<file path="src/rtl/seq_timing_ctrl.sv">
// Sequence counter and timing controller: owns SC, the run flag S, the
// interrupt-cycle flip-flop R and IEN, and drives the one-hot timing bus T.
module seq_timing_ctrl #(
  parameter int unsigned SC_W = 3,
  parameter int unsigned T_W  = 8
) (
  input  logic            clk,
  input  logic            rst_n,
  input  logic            start,
  input  logic [7:0]      D,
  input  logic            I,
  input  logic [11:0]     ir_b,
  input  logic            fgi,
  input  logic            fgo,
  output logic [T_W-1:0]  T,
  output logic [SC_W-1:0] sc,
  output logic            R,
  output logic            ien,
  output logic            S,
  output logic            sc_clr,
  output logic            sc_ovf
);

  localparam logic [SC_W-1:0] SC_MAX = SC_W'(T_W - 1);

  logic [SC_W-1:0] sc_nxt;
  logic            s_nxt;
  logic            r_nxt;
  logic            ien_nxt;
  logic            ovf_nxt;
  logic            hlt;
  logic            ion;
  logic            iof;
  logic            int_end;
  logic            int_req;

  // T is already gated by S, so every term built from it is S-qualified.
  assign T = S ? (T_W'(1) << sc) : '0;

  assign sc_clr  = (R & T[2]) | ((D[0] | D[1] | D[2] | D[5]) & T[5]) |
                   ((D[3] | D[4]) & T[4]) | (D[6] & T[6]) | (D[7] & T[3]);
  assign hlt     = D[7] & ~I & T[3] & ir_b[0];
  assign ion     = D[7] &  I & T[3] & ir_b[7];
  assign iof     = D[7] &  I & T[3] & ir_b[6];
  assign int_end = R & T[2];
  assign int_req = S & ~T[0] & ~T[1] & ~T[2] & ien & (fgi | fgo);

  // Next-state for counter and control flags
  always_comb begin
    sc_nxt  = sc;
    s_nxt   = S;
    r_nxt   = R;
    ien_nxt = ien;
    ovf_nxt = sc_ovf;

    if (S) begin
      if (sc_clr) begin
        sc_nxt = '0;
      end else begin
        sc_nxt = sc + SC_W'(1);
        if (sc == SC_MAX) ovf_nxt = 1'b1;
      end
    end

    // HLT beats a simultaneous start; start is ignored while running
    if (hlt) begin
      s_nxt = 1'b0;
    end else if (!S && start) begin
      s_nxt = 1'b1;
    end

    if (int_end || iof) begin
      ien_nxt = 1'b0;
    end else if (ion) begin
      ien_nxt = 1'b1;
    end

    if (int_end) begin
      r_nxt = 1'b0;
    end else if (int_req) begin
      r_nxt = 1'b1;
    end
  end

  always_ff @(posedge clk or negedge rst_n) begin
    if (!rst_n) begin
      sc     <= '0;
      S      <= 1'b0;
      R      <= 1'b0;
      ien    <= 1'b0;
      sc_ovf <= 1'b0;
    end else begin
      sc     <= sc_nxt;
      S      <= s_nxt;
      R      <= r_nxt;
      ien    <= ien_nxt;
      sc_ovf <= ovf_nxt;
    end
  end

endmodule
</file>
<file path="config.mk">
export PLATFORM = ihp-sg13g2
export DESIGN_NAME = seq_timing_ctrl
export DESIGN_NICKNAME = d
export VERILOG_FILES = /design/src/rtl/seq_timing_ctrl.sv
export SDC_FILE = /design/constraint.sdc
export NUM_CORES = 1
export LEC_CHECK = 0
export ABC_AREA = 1
export BUFFER_PORTS_ARGS = -buffer_cell sg13g2_buf_2
export CAP_MARGIN = 40
export CORE_AREA = 25 25 88 91
export DETAILED_ROUTE_END_ITERATION = 16
export DIE_AREA = 0 0 113 116
export SYNTH_ARGS = -nofsm -noshare
export SYNTH_HDL_FRONTEND = slang
export SYNTH_SLANG_ARGS = --single-unit
</file>
<file path="constraint.sdc">
create_clock -name clk -period 0.9 [get_ports clk]
set_clock_uncertainty 0.1 [all_clocks]
set_input_delay 0.09 -clock clk [delete_from_list [all_inputs] [get_ports clk]]
set_output_delay 0.09 -clock clk [all_outputs]
set_load 0.02 [all_outputs]
</file>
==> flow_summary.toml, run 1 <==
[yosys]
synth-simple-area-share_pct = 39.55
synth_cells = 58
yosys.area_share.xor_xnor_pct = 1.818
synth.area.mux_share_pct = 0
syn_avg_cell_area_sq_um = 13.76
yosysSeqAreaShare_pct = 42.96
yosys_register_bits = 7
yosysUniqueCellTypes = 16
synth_comb_area_leader = "simple AND/OR/NAND/NOR gates"
yosysWarnings = 1
synth-compound-area-share_pct = 8.177
syn_nets = 84
syn_area_sq_um = 798.3

[global_route]
grt_pass1_wl_mm = 4.032
grt_usage_pct = 2.943
grt_pass1_vias = 600
grt_max_degree = 8
overflow = 0
grt_antenna_before_repair = 0

[cells_and_area]
layout_common_cells = "buf_2, buf_1, inv_1"
final_cell_area_sq_um = 1444
utilization_pct = 36.02
regArea_sq_um = 350.2
layout_commonest_cell = "buf_2"
nNetsFinal = 144
area_growth_pct = 80.91
fillers = 282
multiInputGateArea_sq_um = 439.1
drive_above_1_share_pct = 53.85
antennaDiodeCount = 0

[placement]
port_buffers = 32
hpwlAfterDp_mm = 2.234
finalWeightedCongestion = 0.5306
placed_cell_area_sq_um = 1219

[setup_path]
worst_setup_path_end_kind = "register"
path_delay_family = "simple AND/OR/NAND/NOR gates"
startpoint_type = "register"
crit_fanout = 5
crit_type = "reg -> reg"
worst-path-buf-inv = 2
worstPathRequired_ns = 0.83
cp_cell_sequence = "nand2_2, nor3_1, nor2_1, nand3_1, buf_1, buf_2, a21oi_1"
max_stage_delay_ns = 0.22
critPathSlowestCell = "dfrbpq_2"
crit_arrival_ns = 0.95

[run_status]
violations = "setup timing"
outcome = "finished, violations left"

[route]
vias = 553
dr.pass1.iters = 4
wl_mm = 2.782
viasPerCell = 4.726
final_antenna_net_count = 0
drt_iter0_drc = 21
wl_per_cell_um = 23.78
drc = 0

[floorplan]
core_sq_um = 4010
die_h_um = 116
start_util_pct = 19.91
std_cell_rows = 17
fp.dieW_um = 113
dieArea_sq_um = 13110
taps = 0
pin_count = 42

[clocking]
clk_pin_slew_ns = 0.05
cts_buffers = 3
clockBufferDepth = 2
clkSinkCount = 7
cts_root_buffer = "buf_2"
h-tree-depth = 1
clk_latency_ns = 0.16
cts_tree = "built"

[timing]
slew-limit-headroom_pct = 95.30
fmax_ghz = 0.9783
fin_crit_sh_pct = 113.6
rsz0062_at_grt = "true"
maxSlewViolCount = 0
drv_fanout = 0
worst_pin_slew_ns = 0.1178
tns_ns = -0.6653
fin_crit_ns = 1.022
finalSetupViolCount = 13
finalHoldViolations = 0
setup_slack_ns = -0.1222

[run]
max-cap-violations = 0

[pwr]
power-per-cell-area_nw_per_um2 = 1446
leakage_uw = 0.1672
peakVddDrop_uv = 9353

[min_path]
holdCritPathClass = "in -> reg"
power by group:
| part | total, uW | internal (uW) | switching, uW |
|---|---|---|---|
| combinational | 1260 | 601 | 656 |
| clock | 144 | 69.2 | 74.8 |
| sequential | 687 | 609 | 78.4 |
state kept, by name, indices dropped and copies added, names as in the netlist:
signal,cells
sc,3
R,1
S,1
ien,1
sc_ovf,1
path summary, 6_finish.rpt:
check / slack (ns) / endpoint / depth (start not counted) / from
min: 0.009 / ien$_DFFE_PN0P_ / 3 / ir_b[7]
max: -0.12 / sc[0]$_DFFE_PN0P_ / 7 / sc[2]$_DFFE_PN0P_
max reg2reg: -0.12 / sc[0]$_DFFE_PN0P_ / 7 / sc[2]$_DFFE_PN0P_
max in group asynchronous: 0.59 / sc_ovf$_DFFE_PN0P_ / 1 / rst_n
min in group asynchronous: 0.08 / S$_DFFE_PN0P_ / 1 / rst_n
min reg2reg: 0.21 / ien$_DFFE_PN0P_ / 2 / ien$_DFFE_PN0P_
routing by layer:
layer | track usage, % | vias to the layer above | share of wire (%) | wire length (um)
Metal2 | 6.857 | 238 | 55 | 1536
Metal5 | 0 | - | 0 | 0
Metal3 | 5.067 | 5 | 44 | 1214
Metal1 | - | 310 | - | -
Metal4 | 0 | 0 | 1.1 | 31
cell type report:
class,count,share of cell area [%]
clock buffers,3,1.884
flip-flops and latches,7,24.25
multi-input cells,42,30.40
inverters,9,4.146
clock inverters,1,0.3769
repair buffers,55,38.94
kinds of logic after synthesis:
| kind of cell | after synthesis |
|---|---|
| xor gates and xnor gates | 1 |
| and+or+nand+nor | 34 |
| buffers and inverters | 9 |
| AOI/OAI and AO/OA | 7 |
| DFF | 7 |
timing repair:
action                                  4_1_cts  5_1_grt
hold buffers                                  0        1
endpoints found under the hold margin         0        1
setup buffers                                 7        3
resized for setup                             5       15
endpoints found under the setup margin       12       14
pin swaps                                     6        5
worst min-delay path, stage by stage:
cell and delay (ns):
buf_2 0.06, nand3_1 0.04, a21oi_1 0.05
through the flow:
stage	worst slack, ns	instances	hold WS, ns	total power, uW
6_report	-0.1222	117	0.009452	2088
5_1_grt	-0.2135	117	0.006737	2252
4_1_cts	-0.1152	117	0.008271	1872
3_5_place_dp	-0.008521	107	0.1740	1650
3_3_place_gp	-0.007723	107	0.1721	1637
2_1_floorplan	-0.1392	58	0.08701	1190
cells in the mapped netlist:
cell | count | area [sq um]
dfrbpq_1 | 7 | 342.9
nor2_1 | 11 | 79.83
o21ai_1 | 1 | 9.072
inv_4 | 2 | 21.77
nand3_1 | 3 | 27.22
nand2_2 | 5 | 54.43
or2_1 | 1 | 9.072
nand2_1 | 2 | 14.52
nand2b_1 | 2 | 18.14
nor3_1 | 6 | 54.43
nor2b_1 | 1 | 9.072
a21oi_1 | 5 | 45.36
inv_1 | 7 | 38.10
a22oi_1 | 1 | 10.85
xnor2_1 | 1 | 14.52
nor3_2 | 3 | 48.99
No activity file was read; power rests on OpenSTA's default activity.
==> run 2, diff against run 1 <==
--- a/config.mk
+++ b/config.mk
@@ -9,8 +9,10 @@
 export BUFFER_PORTS_ARGS = -buffer_cell sg13g2_buf_2
 export CAP_MARGIN = 40
 export CORE_AREA = 25 25 88 91
+export CTS_CLUSTER_SIZE = 5
 export DETAILED_ROUTE_END_ITERATION = 16
 export DIE_AREA = 0 0 113 116
+export SLEW_MARGIN = 20
 export SYNTH_ARGS = -nofsm -noshare
 export SYNTH_HDL_FRONTEND = slang
 export SYNTH_SLANG_ARGS = --single-unit
==> constraint.sdc (replaced) <==
create_clock -name clk -period 1.2 [get_ports clk]
set_clock_uncertainty 0.1 [all_clocks]
set_input_delay 0.12 -clock clk [delete_from_list [all_inputs] [get_ports clk]]
set_output_delay 0.12 -clock clk [all_outputs]
set_load 0.02 [all_outputs]
==> run 2 against run 1 <==
Against the previous run:
- the run now ends clean
- utilization decreased by 7.1 points
- worst setup slack improved by 0.24 ns
- cell count decreased by 16%
==> flow_summary.toml, run 2 (same netlist as run 1, synthesis figures left out) <==
[placement]
dpl_worst_slack_ns = 0.1334
finalWeightedCongestion = 0.5677
hpwlAfterDp_mm = 2.092
port_buffers = 32
placed_cell_area_sq_um = 1096
dp_cells = 91

[cells_and_area]
instances_no_fill = 98
largest_register = "sc"
multiInputGateArea_sq_um = 395.5
largest_register_ffs = 3
regArea_sq_um = 350.2
area_growth_pct = 45.00
final_cell_area_sq_um = 1158
drive_above_1_share_pct = 50.00
fillers = 289
nNetsFinal = 125
layout_common_cells = "buf_2, nor2_1, inv_1"
antennaDiodeCount = 0
layout_commonest_cell = "buf_2"

[global_route]
overflow = 0
grt_pass1_vias = 525
grt_antenna_before_repair = 0
grt_pass1_wl_mm = 3.463
grt_max_degree = 8
grt_usage_pct = 2.497

[timing]
worst_pin_slew_ns = 0.1298
fin_crit_sh_pct = 90.21
rsz0062_at_grt = "false"
fin_crit_ns = 1.082
slew-limit-headroom_pct = 94.82
fmax_ghz = 0.9238
setup_slack_ns = 0.1175
finalHoldViolations = 0
maxSlewViolCount = 0
drv_fanout = 0
tns_ns = 0
finalSetupViolCount = 0

[route]
wl_per_cell_um = 24.08
drt_iter0_drc = 23
viasPerCell = 5.122
wl_mm = 2.360
drc = 0
vias = 502
final_antenna_net_count = 0
dr.pass1.iters = 4

[clocking]
h-tree-depth = 1
clkSinkCount = 7
cts_hold_buf = 0
cts_buffers = 3
cts_root_buffer = "buf_2"
cts_tree = "built"
clk_latency_ns = 0.15
clk_pin_slew_ns = 0.04
clockBufferDepth = 2

[pwr]
peakVddDrop_uv = 4556
power_uw = 1261
power-per-cell-area_nw_per_um2 = 1089
leakage_uw = 0.1816

[setup_path]
crit_fanout = 7
r2r_cells = 7
critPathSlowestCell = "dfrbpq_2"
worstPathRequired_ns = 0.98
max_stage_delay_ns = 0.24
crit_arrival_ns = 0.86
worst_setup_path_end_kind = "output port"
crit_type = "reg -> out"
cp_cell_sequence = "nand2_2, nor3_1, nor2_1, nand3_1, buf_2"
startpoint_type = "register"

[floorplan]
die_h_um = 116
pin_count = 42
std_cell_rows = 17
fp.dieW_um = 113
start_util_pct = 19.91
taps = 0
dieArea_sq_um = 13110
core_sq_um = 4010

[min_path]
holdCritPathClass = "in -> reg"
hold_depth = 3

[run_status]
outcome = "complete, no violations"

[run]
max-cap-violations = 0
==> run 2: stage by stage <==
stage | util, % | hold slack [ns]
after global placement | 27.33 | 0.1909
after global routing | 28.87 | 0.03477
final | 28.87 | 0.05046
after floorplan | - | 0.1170
after CTS | 28.37 | 0.04112
after detailed placement | 27.33 | 0.1927
==> run 2: final cells by class <==
type	count	area share, %
clock buffers	3	2.351
inverters	9	5.172
multi-input cells	42	34.17
flip-flops and latches	7	30.25
clock inverters	1	0.4702
repair buffers	36	27.59
==> run 2: timing repair <==
item / CTS / global route
gates resized for setup: 1 / 3
pin swaps: 1 / 1
setup buffers: 1 / 2
endpoints found under the setup margin: 1 / 2
==> run 2: power by group <==
group | total [uW] | switching, uW | internal (uW)
clock network | 104 | 52.0 | 51.8
registers | 530 | 73.2 | 457
logic | 627 | 384 | 242
total | 1260 | 509 | 751
==> run 2: worst paths after layout <==
kind	slack, ns	to	start
min in group asynchronous	0.12	sc[2]$_DFFE_PN0P_	rst_n
max reg2reg	0.19	sc[2]$_DFFE_PN0P_	sc[0]$_DFFE_PN0P_
max	0.12	sc_clr	S$_DFFE_PN0P_
min	0.05	S$_DFFE_PN0P_	start
min reg2reg	0.20	ien$_DFFE_PN0P_	ien$_DFFE_PN0P_
max in group asynchronous	0.86	R$_DFFE_PN0P_	rst_n
==> run 2: routing by layer <==
layer / routed length (um) / track usage, %
Metal4: 23 / 0
Metal2: 1095 / 5.731
Metal5: 0 / 0
Metal3: 1242 / 4.367
==> run 2: worst max-delay path: cells and delay by family, from the launching register on <==
family                 cells  cell delay, ns
AND/OR/NAND/NOR            4            0.38
buffers and inverters      1            0.11
flip-flops                 1            0.24
==> run 3, diff against run 2 <==
==> constraint.sdc (replaced) <==
create_clock -name clk -period 1.33 [get_ports clk]
set_clock_uncertainty 0.1 [all_clocks]
set_input_delay 0.133 -clock clk [delete_from_list [all_inputs] [get_ports clk]]
set_output_delay 0.133 -clock clk [all_outputs]
set_load 0.02 [all_outputs]
==> run 3 against run 2 <==
Against the previous run:
- via count down 1.4%
- clock power down 6%
- register-to-register slack better by 0.06 ns
- largest cell class unchanged
==> flow_summary.toml, run 3 (same netlist as run 1, synthesis figures left out) <==
[min_path]
hold_depth = 3
holdCritPathClass = "in -> reg"

[timing]
fmax_ghz = 0.8668
worst_pin_slew_ns = 0.1511
maxSlewViolCount = 0
fin_crit_ns = 1.154
finalHoldViolations = 0
slew-limit-headroom_pct = 93.97
fin_crit_sh_pct = 86.74
tns_ns = 0
drv_fanout = 0
rsz0062_at_grt = "false"
finalSetupViolCount = 0

[placement]
dp_cells = 90
hpwlAfterDp_mm = 2.106
finalWeightedCongestion = 0.5549
port_buffers = 32

[route]
wl_per_cell_um = 25.04
drt_iter0_drc = 25
dr.pass1.iters = 4
final_antenna_net_count = 0
vias = 495
drc = 0
wl_mm = 2.404
viasPerCell = 5.156

[floorplan]
pin_count = 42
dieArea_sq_um = 13110
die_h_um = 116
taps = 0
start_util_pct = 19.91
std_cell_rows = 17
fp.dieW_um = 113
core_sq_um = 4010

[clocking]
cts_buffers = 3
cts_root_buffer = "buf_2"
h-tree-depth = 1
clockBufferDepth = 2
clk_latency_ns = 0.15
clkSinkCount = 7
cts_tree = "built"
clk_pin_slew_ns = 0.05
cts_hold_buf = 0

[cells_and_area]
largest_register_ffs = 3
drive_above_1_share_pct = 47.92
layout_commonest_cell = "buf_2"
largest_register = "sc"
layout_common_cells = "buf_2, nor2_1, inv_1"
nNetsFinal = 123
instances_no_fill = 96
area_growth_pct = 42.50
antennaDiodeCount = 0

[setup_path]
crit_type = "reg -> out"
startpoint_type = "register"
worstPathRequired_ns = 1.10
crit_fanout = 5
r2r_cells = 7
worst_setup_path_end_kind = "output port"
crit_arrival_ns = 0.92

[pwr]
power-per-cell-area_nw_per_um2 = 992.7
peakVddDrop_uv = 1898
leakage_uw = 0.1832

[global_route]
grt_max_degree = 8
grt_usage_pct = 2.575
grt_antenna_before_repair = 0
overflow = 0
grt_pass1_vias = 506
grt_pass1_wl_mm = 3.484

[run]
max-cap-violations = 0

[run_status]
outcome = "complete, no violations"
[run 3: final cells by class]
cell class                 instances  area (sq um)
clock inverter                     1         5.443
multi-input combinational         42         395.5
fill                             286          2872
sequential                         7         344.7
timing repair buffer              34         304.8
inverter                           9         59.88
clock buffer                       3         27.22
[run 3: what timing repair did]
action / CTS / global route
setup buffers: 0 / 2
setup endpoints to repair: 0 / 1
resized for setup: 0 / 1
[run 3: through the flow]
step | total power (uW) | cell area [sq um] | hold slack (ns) | setup WS, ns | utilization (%)
finish | 1129 | 1138 | 0.05444 | 0.1764 | 28.37
global route | 1215 | 1138 | 0.05362 | 0.08568 | 28.37
CTS | 1130 | 1121 | 0.05074 | 0.04780 | 27.96
detailed placement | 1032 | 1089 | 0.1952 | 0.2327 | 27.15
global placement | 1019 | 1089 | 0.1909 | 0.2362 | 27.15
floorplan | 796.0 | 798.3 | 0.1300 | 0.2299 | -
[run 3: final timing paths]
path	start	end	slack (ns)
worst max-delay path	sc[0]$_DFFE_PN0P_	sc_clr	0.18
max in group asynchronous	rst_n	R$_DFFE_PN0P_	0.98
min in group asynchronous	rst_n	sc_ovf$_DFFE_PN0P_	0.13
worst min register to register	ien$_DFFE_PN0P_	ien$_DFFE_PN0P_	0.20
worst min-delay path	start	S$_DFFE_PN0P_	0.05
worst max register to register	sc[0]$_DFFE_PN0P_	sc[2]$_DFFE_PN0P_	0.25
[run 3: worst max-delay path, cell delays in order, from the launching register on]
cell	delay (ns)
dfrbpq_1	0.27
inv_4	0.07
nand2_2	0.06
nor3_2	0.05
nor2_1	0.07
nand3_1	0.12
buf_2	0.13
[run 3: metal layers]
layer   part of all wire (%)  track usage, %  wire length [um]
Metal2                    47           6.259              1135
Metal5                     0               0                 0
Metal4                  0.29               0                 7
Metal3                    52           4.227              1261
[run 3: power breakdown]
group | switching [uW] | total [uW] | internal [uW]
Combinational | 350 | 563 | 213
Sequential | 65.2 | 469 | 404
Clock | 50.5 | 97.4 | 46.8
Total | 465 | 1130 | 664
